$ cat src/rtl/game_pkg.sv
// Shared game controller definitions: state encoding (one-hot, doubles as the status output) and key codes.
package game_pkg;

   localparam logic [3:0] STATUS_IDLE  = 4'b0001;
   localparam logic [3:0] STATUS_PAUSE = 4'b0010;
   localparam logic [3:0] STATUS_PLAY  = 4'b0100;
   localparam logic [3:0] STATUS_OVER  = 4'b1000;

   localparam logic [7:0] START_KEY = 8'h2C;
   localparam logic [7:0] PAUSE_KEY = 8'h13;

   typedef enum logic [3:0] {
      S_IDLE  = STATUS_IDLE,
      S_PAUSE = STATUS_PAUSE,
      S_PLAY  = STATUS_PLAY,
      S_OVER  = STATUS_OVER
   } state_e;

endpackage

$ cat src/rtl/bcd_counter.sv
// Multi-digit BCD counter with synchronous clear and increment, saturating at all nines.
module bcd_counter #(
   parameter int unsigned DIGITS = 4
) (
   input  logic                  clk,
   input  logic                  rst_n,
   input  logic                  clr_i,
   input  logic                  inc_i,
   output logic [4*DIGITS-1:0]   count_o
);

   localparam int unsigned W = 4 * DIGITS;

   logic [W-1:0] count_q, count_d;
   logic         all_nines;
   logic         carry;

   // Ripple the increment through the digits; hold once every digit reads 9.
   always_comb begin
      count_d   = count_q;
      all_nines = 1'b1;
      carry     = 1'b1;
      for (int i = 0; i < DIGITS; i++) begin
         if (count_q[4*i +: 4] != 4'd9) all_nines = 1'b0;
      end
      if (clr_i) begin
         count_d = '0;
      end else if (inc_i && !all_nines) begin
         for (int i = 0; i < DIGITS; i++) begin
            if (carry) begin
               if (count_q[4*i +: 4] == 4'd9) begin
                  count_d[4*i +: 4] = 4'd0;
               end else begin
                  count_d[4*i +: 4] = count_q[4*i +: 4] + 4'd1;
                  carry             = 1'b0;
               end
            end
         end
      end
   end

   always_ff @(posedge clk or negedge rst_n) begin
      if (!rst_n) count_q <= '0;
      else        count_q <= count_d;
   end

   assign count_o = count_q;

endmodule

$ cat src/rtl/game_ctrl.sv
// Runner-game controller: frame sync, key edge detect, lives/score/speed/invulnerability.
// Define GAME_CTRL_PAUSE_EN to enable the PAUSE state toggled by PAUSE_KEY.
module game_ctrl
   import game_pkg::*;
#(
   parameter int unsigned LIVES          = 3,
   parameter int unsigned SCORE_DIGITS   = 4,
   parameter int unsigned N_OBST         = 2,
   parameter int unsigned INVULN_FRAMES  = 60,
   parameter int unsigned SPEEDUP_FRAMES = 600,
   parameter int unsigned MAX_SPEED      = 7,
   parameter int unsigned FALL_MARGIN    = 8
) (
   input  logic                      Clk,
   input  logic                      Reset_n,
   input  logic                      frame_clk,
   input  logic [7:0]                keycode,
   input  logic [9:0]                StickmanBottom,
   input  logic [9:0]                GroundY,
   input  logic [N_OBST-1:0]         hit,
   output logic [3:0]                status,
   output logic [4*SCORE_DIGITS-1:0] score,
   output logic [4*SCORE_DIGITS-1:0] hiscore,
   output logic [3:0]                lives,
   output logic [3:0]                speed,
   output logic                      invuln,
   output logic                      frame_tick
);

   localparam int unsigned SW    = 4 * SCORE_DIGITS;
   localparam int unsigned INV_W = 8;
   localparam int unsigned SPD_W = 12;

   state_e           state_q, state_d;
   logic             fs1_q, fs2_q, fs_prev_q, frame_tick_q;
   logic [7:0]       key_prev_q;
   logic [3:0]       lives_q, lives_d;
   logic [3:0]       speed_q, speed_d;
   logic [INV_W-1:0] inv_cnt_q, inv_cnt_d;
   logic [SPD_W-1:0] spd_cnt_q, spd_cnt_d;
   logic [SW-1:0]    hiscore_q, hiscore_d;
   logic             invuln_q;
   logic [SW-1:0]    score_cnt;
   logic             score_clr, score_inc;
   logic             start_ev, fall;

   assign start_ev = (keycode == START_KEY) && (key_prev_q != START_KEY);
   assign fall     = {1'b0, StickmanBottom} > (11'(GroundY) + 11'(FALL_MARGIN));

`ifdef GAME_CTRL_PAUSE_EN
   logic pause_ev;
   assign pause_ev = (keycode == PAUSE_KEY) && (key_prev_q != PAUSE_KEY);
`endif

   bcd_counter #(.DIGITS(SCORE_DIGITS)) u_score (
      .clk     (Clk),
      .rst_n   (Reset_n),
      .clr_i   (score_clr),
      .inc_i   (score_inc),
      .count_o (score_cnt)
   );

   // Game state and per-frame bookkeeping; fall beats hit, OVER beats pause.
   always_comb begin
      state_d   = state_q;
      lives_d   = lives_q;
      speed_d   = speed_q;
      inv_cnt_d = inv_cnt_q;
      spd_cnt_d = spd_cnt_q;
      hiscore_d = hiscore_q;
      score_clr = 1'b0;
      score_inc = 1'b0;
      case (state_q)
         S_IDLE: begin
            if (start_ev) begin
               state_d   = S_PLAY;
               score_clr = 1'b1;
               lives_d   = 4'(LIVES);
               speed_d   = 4'd1;
               inv_cnt_d = '0;
               spd_cnt_d = '0;
            end
         end
         S_PLAY: begin
            if (frame_tick_q) begin
               score_inc = 1'b1;
               if (inv_cnt_q != '0) inv_cnt_d = inv_cnt_q - INV_W'(1);
               if (spd_cnt_q == SPD_W'(SPEEDUP_FRAMES - 1)) begin
                  spd_cnt_d = '0;
                  if (speed_q < 4'(MAX_SPEED)) speed_d = speed_q + 4'd1;
               end else begin
                  spd_cnt_d = spd_cnt_q + SPD_W'(1);
               end
            end
            if (frame_tick_q && fall) begin
               lives_d = 4'd0;
               state_d = S_OVER;
            end else if ((|hit) && (inv_cnt_q == '0)) begin
               inv_cnt_d = INV_W'(INVULN_FRAMES);
               if (lives_q <= 4'd1) begin
                  lives_d = 4'd0;
                  state_d = S_OVER;
               end else begin
                  lives_d = lives_q - 4'd1;
               end
            end
`ifdef GAME_CTRL_PAUSE_EN
            else if (pause_ev) begin
               state_d = S_PAUSE;
            end
`endif
         end
`ifdef GAME_CTRL_PAUSE_EN
         S_PAUSE: begin
            if (pause_ev) state_d = S_PLAY;
         end
`endif
         S_OVER: begin
            if (score_cnt > hiscore_q) hiscore_d = score_cnt;
            if (start_ev) state_d = S_IDLE;
         end
         default: state_d = S_IDLE;
      endcase
   end

   always_ff @(posedge Clk or negedge Reset_n) begin
      if (!Reset_n) begin
         state_q      <= S_IDLE;
         fs1_q        <= 1'b0;
         fs2_q        <= 1'b0;
         fs_prev_q    <= 1'b0;
         frame_tick_q <= 1'b0;
         key_prev_q   <= 8'h00;
         lives_q      <= 4'd0;
         speed_q      <= 4'd0;
         inv_cnt_q    <= '0;
         spd_cnt_q    <= '0;
         hiscore_q    <= '0;
         invuln_q     <= 1'b0;
      end else begin
         state_q      <= state_d;
         fs1_q        <= frame_clk;
         fs2_q        <= fs1_q;
         fs_prev_q    <= fs2_q;
         frame_tick_q <= fs2_q & ~fs_prev_q;
         key_prev_q   <= keycode;
         lives_q      <= lives_d;
         speed_q      <= speed_d;
         inv_cnt_q    <= inv_cnt_d;
         spd_cnt_q    <= spd_cnt_d;
         hiscore_q    <= hiscore_d;
         invuln_q     <= (inv_cnt_d != '0);
      end
   end

   assign status     = state_q;
   assign score      = score_cnt;
   assign hiscore    = hiscore_q;
   assign lives      = lives_q;
   assign speed      = speed_q;
   assign invuln     = invuln_q;
   assign frame_tick = frame_tick_q;

endmodule
$ cat config.mk
export PLATFORM = ihp-sg13g2
export DESIGN_NAME = game_ctrl
export DESIGN_NICKNAME = d
export VERILOG_FILES = /design/src/rtl/game_pkg.sv /design/src/rtl/bcd_counter.sv /design/src/rtl/game_ctrl.sv
export SDC_FILE = /design/constraint.sdc
export NUM_CORES = 1
export LEC_CHECK = 0
export ABC_AREA = 0
export ABC_CLOCK_PERIOD_IN_PS = 1900
export BUFFER_PORTS_ARGS = -buffer_cell sg13g2_buf_2
export CAP_MARGIN = 0
export CORE_ASPECT_RATIO = 0.5
export CORE_MARGIN = 20
export CORE_UTILIZATION = 50
export CTS_BUF_LIST = sg13g2_buf_8
export DETAILED_ROUTE_END_ITERATION = 10
export HOLD_SLACK_MARGIN = 0.08
export PLACE_DENSITY_LB_ADDON = 0.12
export SLEW_MARGIN = 0
export SYNTH_ARGS = -nofsm -noshare
export SYNTH_HDL_FRONTEND = slang
export SYNTH_SLANG_ARGS = --single-unit
export TNS_END_PERCENT = 1
$ cat constraint.sdc
create_clock -name Clk -period 1.9 [get_ports Clk]
set_input_delay 0.095 -clock Clk [delete_from_list [all_inputs] [get_ports Clk]]
set_output_delay 0.095 -clock Clk [all_outputs]
set_load 0.1 [all_outputs]
==> impl_metrics.toml, run 1 <==
[outcome]
status = "complete, but fails checks"
violations = "max-fanout violations"

[detailed_routing]
dr.pass1.iters = 4
ant_nets = 0
drtIter0Drc = 186
routed_wl_mm = 15.1
via_per_inst = 6.03
wl_per_cell_um = 24.8
vias = 3674
drc = 0

[power_and_ir_drop]
irDropWorstVdd_mv = 4.73
pwr_density_cell_nw_per_um2 = 422
switching_share_pct = 21.0
p_leak_uw = 0.400
seqPwrFrac_pct = 60.0
net-switching-power_uw = 801
clkPwrFrac_pct = 28.5
combPwrFrac_pct = 11.5
p_total_uw = 3820
internal-power_uw = 3020

[floorplanning]
initial_core_util_pct = 53.5
die_y_um = 129
tap_cells = 0
rows = 22
dieArea_sq_um = 28000
coreArea_sq_um = 14700
die_w_um = 217
io_pins = 79

[timing]
fin_setup_tns_ns = 0
drv_fanout = 1
tightest_slew_ns = 0.348
rsz0062_at_grt = "no"
report.final.slew_viol_count = 0
fin_crit_ns = 1.65
hold_violations = 0
setup_viol = 0
slew-limit-headroom_pct = 86.1
timing.final.crit_share_pct = 86.9
skew_ns = 0.00595
clock.fmax_mhz = 606
hold_ws_ns = 0.0946

[place]
dp_hpwl_mm = 11.6
placed_cell_area_sq_um = 8470
io_buffer_count = 77
place.gp.congestion = 0.529

[clock_network]
clk_pin_slew_worst_paths_ns = 0.03
cts_tree = "done"
htreeDepth = 4
clk-insertion-delay-late_ns = 0.23
numCtsBuffers = 17
clockBufferDepth = 2
clock_sinks = 76
cts-root-buf = "buf_8"

[worst_setup_path]
slowest_delay_ns = 0.27
arrival_ns = 1.76
endpoint_kind = "flip-flop"
cp_common_cell = "o21ai_1"
reg2reg_depth = 8
crit_type = "reg2reg"
required_ns = 2.01
cpMaxStageDelayCell = "dfrbpq_1"
crit_chain = "xnor2_1, nand4_1, nand3b_1, o21ai_1, o21ai_1, a21oi_1, buf_1, mux2_1"
startpoint_type = "flip-flop"
critical_path.max_fanout = 8

[yosys]
synth_cells = 509
synth-seq-cells = 76
yosys_warnings = 1
synth_area_per_cell_sq_um = 15.5
post_synth_num_cell_types = 30
syn_area_sq_um = 7880
synth_seq_area_share_pct = 47.3
synth_nets = 542

[grt]
antenna_found_initial = 0
grt_max_degree = 17
overflow = 0
grt_first_pass_wirelength_mm = 24.0
track_usage_pct = 7.50
grt_pass1_vias = 3721

[final_layout]
post-route-util_pct = 61.4
synthToLayoutAreaGrowth_pct = 14.8
finish.instance_area_sq_um = 9040
fin_nets = 640
drive_gt1_share_pct = 15.9
insertedDiodeCount = 0

[job]
max-cap-violations = 0

[min_path]
hold_class = "in2async"
-- registers in the layout, summed over array words and instances (netlist names) --
name and count:
fs2_q 1, speed 4, invuln 1, fs_prev_q 1, frame_tick 1, inv_cnt_q 8, hiscore 16, spd_cnt_q 12
u_score.count_o 16, key_prev_q 8, fs1_q 1, lives 4, status 3
-- path summary, 6_finish.rpt --
kind / from / endpoint / slack (ns)
worst max-delay path: u_score.count_o[14] / hiscore[15] / 0.25
worst min-delay path: Reset_n / key_prev_q[1] / 0.09
worst max register to register: u_score.count_o[14] / hiscore[15] / 0.25
worst min register to register: fs1_q / fs2_q / 0.19
max in group asynchronous: Reset_n / spd_cnt_q[7] / 1.32
min in group Clk: fs1_q / fs2_q / 0.19
-- metrics by stage --
| step | setup WS (ns) | std cells |
|---|---|---|
| 6_report | 0.249 | 609 |
| 5_1_grt | 0.0391 | 609 |
| 4_1_cts | 0.242 | 609 |
| 3_5_place_dp | 0.258 | 579 |
| 3_3_place_gp | 0.288 | 579 |
| 2_1_floorplan | 0.0798 | 509 |
-- routing by layer --
layer / wire length (um) / vias up / track usage, % / part of all wire (%)
Metal1: - / 1982 / - / -
Metal2: 7730 / 1619 / 18.6 / 51
Metal3: 6920 / 73 / 12.2 / 46
Metal4: 424 / 0 / 0.0497 / 2.8
Metal5: 0 / - / 0 / 0
-- synthesized netlist by cell type (all sizes together) --
| master | number | area share (%) |
|---|---|---|
| dfrbpq | 76 | 47 |
| nor2 | 51 | 4.7 |
| o21ai | 43 | 5.0 |
| nand2 | 42 | 3.9 |
| buf | 38 | 4.2 |
| a21oi | 35 | 4.0 |
| nor2b | 27 | 3.1 |
| inv | 26 | 1.8 |
| nand3 | 23 | 2.6 |
| nand2b | 20 | 2.3 |
| mux2 | 16 | 3.7 |
| nand4 | 16 | 2.2 |
| xnor2 | 14 | 2.6 |
| xor2 | 14 | 2.6 |
| nor3 | 11 | 1.3 |
| nor4 | 9 | 1.4 |
| and4 | 8 | 1.5 |
| a221oi | 6 | 1.1 |
| or2 | 6 | 0.69 |
| a21o | 5 | 0.81 |
| a22oi | 5 | 0.69 |
| and2 | 5 | 0.58 |
| nand3b | 5 | 0.81 |
| and3 | 4 | 0.65 |
| or3 | 2 | 0.32 |
| or4 | 1 | 0.18 |
| tielo | 1 | 0.092 |
-- cell type report --
cell class | instances | area (sq um)
clock inverters | 4 | 21.8
tie cells | 1 | 7.26
multi-input cells | 368 | 3670
clock buffers | 17 | 401
inverters | 26 | 142
fillers | 805 | 5690
repair buffers | 117 | 1070
flip-flops and latches | 76 | 3720
-- power by group through the flow --
stage | registers (uW) | logic, uW | clock network (uW)
global placement | 2310 | 425 | 0
global route | 2300 | 476 | 1160
finish | 2290 | 439 | 1090
CTS | 2290 | 442 | 1110
detailed placement | 2310 | 429 | 0
floorplan | 2420 | 195 | 0
-- repair_timing --
action / CTS / global route
hold buffers: 9 / 0
gates resized for setup: 0 / 0
hold endpoints to repair: 9 / 0
setup buffers: 0 / 0
-- cells in the final DEF, fill, tap and decap left out, drive strengths merged, types with 8 or more instances in the layout --
cell and n:
nand2 42, nand4 16, mux2 16, nand2b 20, nor4 9, dlygate4sd3 9, inv 30, buf 125
and4 8, xnor2 14, nor3 11, nor2 51, xor2 14, o21ai 43, nor2b 27, dfrbpq 76
nand3 23, a21oi 35
-- worst max-delay path: cells and delay by family, from the launching register on --
family	cells	cell delay [ns]
AO/OA/AOI/OAI	3	0.27
XOR/XNOR	1	0.13
buffers and inverters	1	0.25
flip-flops	1	0.27
multiplexers	1	0.21
AND/OR/NAND/NOR	2	0.39
-- cells by family after synthesis --
group | Yosys count | share of synthesized area, %
other | 1 | 0.0921
buffers and inverters | 64 | 6.01
XOR/XNOR | 28 | 5.16
multiplexers | 16 | 3.69
AO/OA/AOI/OAI | 94 | 11.6
AND/OR/NAND/NOR | 230 | 26.2
flip-flops | 76 | 47.3
No activity file was read; power rests on OpenSTA's default activity.
==> run 2, diff against run 1 <==
--- a/config.mk
+++ b/config.mk
@@ -6,12 +6,14 @@
 export NUM_CORES = 1
 export LEC_CHECK = 0
 export ABC_AREA = 0
-export ABC_CLOCK_PERIOD_IN_PS = 1900
+export ABC_CLOCK_PERIOD_IN_PS = 1740
 export BUFFER_PORTS_ARGS = -buffer_cell sg13g2_buf_2
 export CAP_MARGIN = 0
+export CELL_PAD_IN_SITES_DETAIL_PLACEMENT = 1
+export CELL_PAD_IN_SITES_GLOBAL_PLACEMENT = 1
 export CORE_ASPECT_RATIO = 0.5
 export CORE_MARGIN = 20
-export CORE_UTILIZATION = 50
+export CORE_UTILIZATION = 46
 export CTS_BUF_LIST = sg13g2_buf_8
 export DETAILED_ROUTE_END_ITERATION = 10
 export HOLD_SLACK_MARGIN = 0.08
==> constraint.sdc (replaced) <==
create_clock -name Clk -period 1.74 [get_ports Clk]
set_input_delay 0.087 -clock Clk [delete_from_list [all_inputs] [get_ports Clk]]
set_output_delay 0.087 -clock Clk [all_outputs]
set_load 0.1 [all_outputs]
==> run 2 against run 1 <==
The flow still finishes with violations (max-fanout violations). Register-to-register slack got worse by 0.15 ns. Die area increased by 6.5%. Highest routed layer unchanged. Power grew 11%. Critical endpoint is now u_score.count_o[11]. Maximum frequency increased by 0.78%. Largest power group unchanged.
==> impl_metrics.toml, run 2 (synthesized netlist as in run 1, its figures left out) <==
[detailed_routing]
drc = 0
wl_per_cell_um = 26.9
drtIter0Drc = 212
dr.pass1.iters = 4
vias = 3853
ant_nets = 0
routed_wl_mm = 17.0
via_per_inst = 6.10

[final_layout]
layout_common_cells = "buf_2, dfrbpq_1, nor2_1"
insertedDiodeCount = 0
layout_commonest_cell = "buf_2"
post-route-util_pct = 57.3
finish.instance_area_sq_um = 9210
fin_cells = 632
synthToLayoutAreaGrowth_pct = 17.0
drive_gt1_share_pct = 16.8
fin_nets = 652

[clock_network]
numCtsBuffers = 17
cts-root-buf = "buf_8"
cts_tree = "done"
htreeDepth = 4
clockBufferDepth = 2
clk-insertion-delay-late_ns = 0.23
clk_pin_slew_worst_paths_ns = 0.03
clock_sinks = 76

[floorplanning]
rows = 23
tap_cells = 0
die_w_um = 225
initial_core_util_pct = 49.0
coreArea_sq_um = 16100
dieArea_sq_um = 29800
die_y_um = 133
io_pins = 79

[timing]
setup_viol = 0
hold_violations = 0
slew-limit-headroom_pct = 86.8
rsz0062_at_grt = "yes"
fin_crit_ns = 1.64
timing.final.crit_share_pct = 94.1
drv_fanout = 1
tightest_slew_ns = 0.331
report.final.slew_viol_count = 0
skew_ns = 0.00724
clock.fmax_mhz = 611

[worst_setup_path]
required_ns = 1.85
crit_chain = "nand3b_1, or2_2, nor4_2, nand3_1, o21ai_1, nand2_1, a21oi_1"
endpoint_kind = "flip-flop"
critical_path_buf_inv_count = 0
startpoint_type = "flip-flop"
arrival_ns = 1.75
crit_type = "reg2reg"
critical-path-top-delay-family = "simple AND/OR/NAND/NOR gates"
cpMaxStageDelayCell = "nor4_2"
critical_path.max_fanout = 7
slowest_delay_ns = 0.31

[outcome]
status = "complete, but fails checks"
violations = "max-fanout violations"

[power_and_ir_drop]
pwr_density_cell_nw_per_um2 = 461
irDropWorstVdd_mv = 7.97
p_leak_uw = 0.412

[grt]
grt_max_degree = 17
overflow = 0
antenna_found_initial = 0
track_usage_pct = 7.82
grt_pass1_vias = 4131
grt_first_pass_wirelength_mm = 27.1

[place]
place.gp.congestion = 0.519
placed_cell_area_sq_um = 8570
place_inst = 591
io_buffer_count = 77
dp_hpwl_mm = 13.1

[job]
max-cap-violations = 0

[min_path]
hold_class = "in2async"
## run 2: power breakdown
part	switching [uW]	internal (uW)
Clock	511	737
Sequential	70.7	2420
Combinational	348	159
Total	930	3320
## run 2: stage by stage
stage	hold slack, ns	setup WS [ns]	setup TNS, ns	total power (uW)
5_1_grt	0.0948	-0.0269	-0.0698	4390
3_3_place_gp	0.179	0.168	0	3000
3_5_place_dp	0.179	0.108	0	3010
4_1_cts	0.0975	0.111	0	4270
6_report	0.109	0.102	0	4250
2_1_floorplan	0.119	0.0167	0	2860
## run 2: final cells by class
cell class	count	area, sq um
multi-input combinational	368	3690
fill	1113	6850
timing repair buffer	129	1160
tie	1	7.26
clock inverter	15	81.6
clock buffer	17	401
sequential	76	3740
inverter	26	142
## run 2: worst reg2reg max path, stage delays in order (launching register included)
cell,delay [ns]
dfrbpq_1,0.23
nand3b_1,0.26
or2_2,0.25
nor4_2,0.31
nand3_1,0.21
o21ai_1,0.12
nand2_1,0.07
a21oi_1,0.07
## run 2: per-layer routing
layer	routed length (um)	track usage [%]	vias to the layer above
Metal4	149	0	0
Metal3	7540	12.5	36
Metal5	0	0	-
Metal1	-	-	2024
Metal2	9280	19.7	1793
## run 2: timing repair
item | CTS | global route
hold buffers | 9 | 0
setup buffers | 0 | 0
hold endpoints to repair | 9 | 0
setup endpoints to repair | 0 | 16
resized for setup | 0 | 2
## run 2: worst paths after layout
kind                       cells past startpoint                  end  slack (ns)  startpoint
min in group Clk                               0                fs2_q        0.19       fs1_q
max in group asynchronous                      3          hiscore[14]        1.03     Reset_n
hold / removal                                 1         inv_cnt_q[4]        0.11     Reset_n
hold reg to reg                                0                fs2_q        0.19       fs1_q
setup / recovery                               7  u_score.count_o[11]        0.10   status[3]
setup reg to reg                               7  u_score.count_o[11]        0.10   status[3]
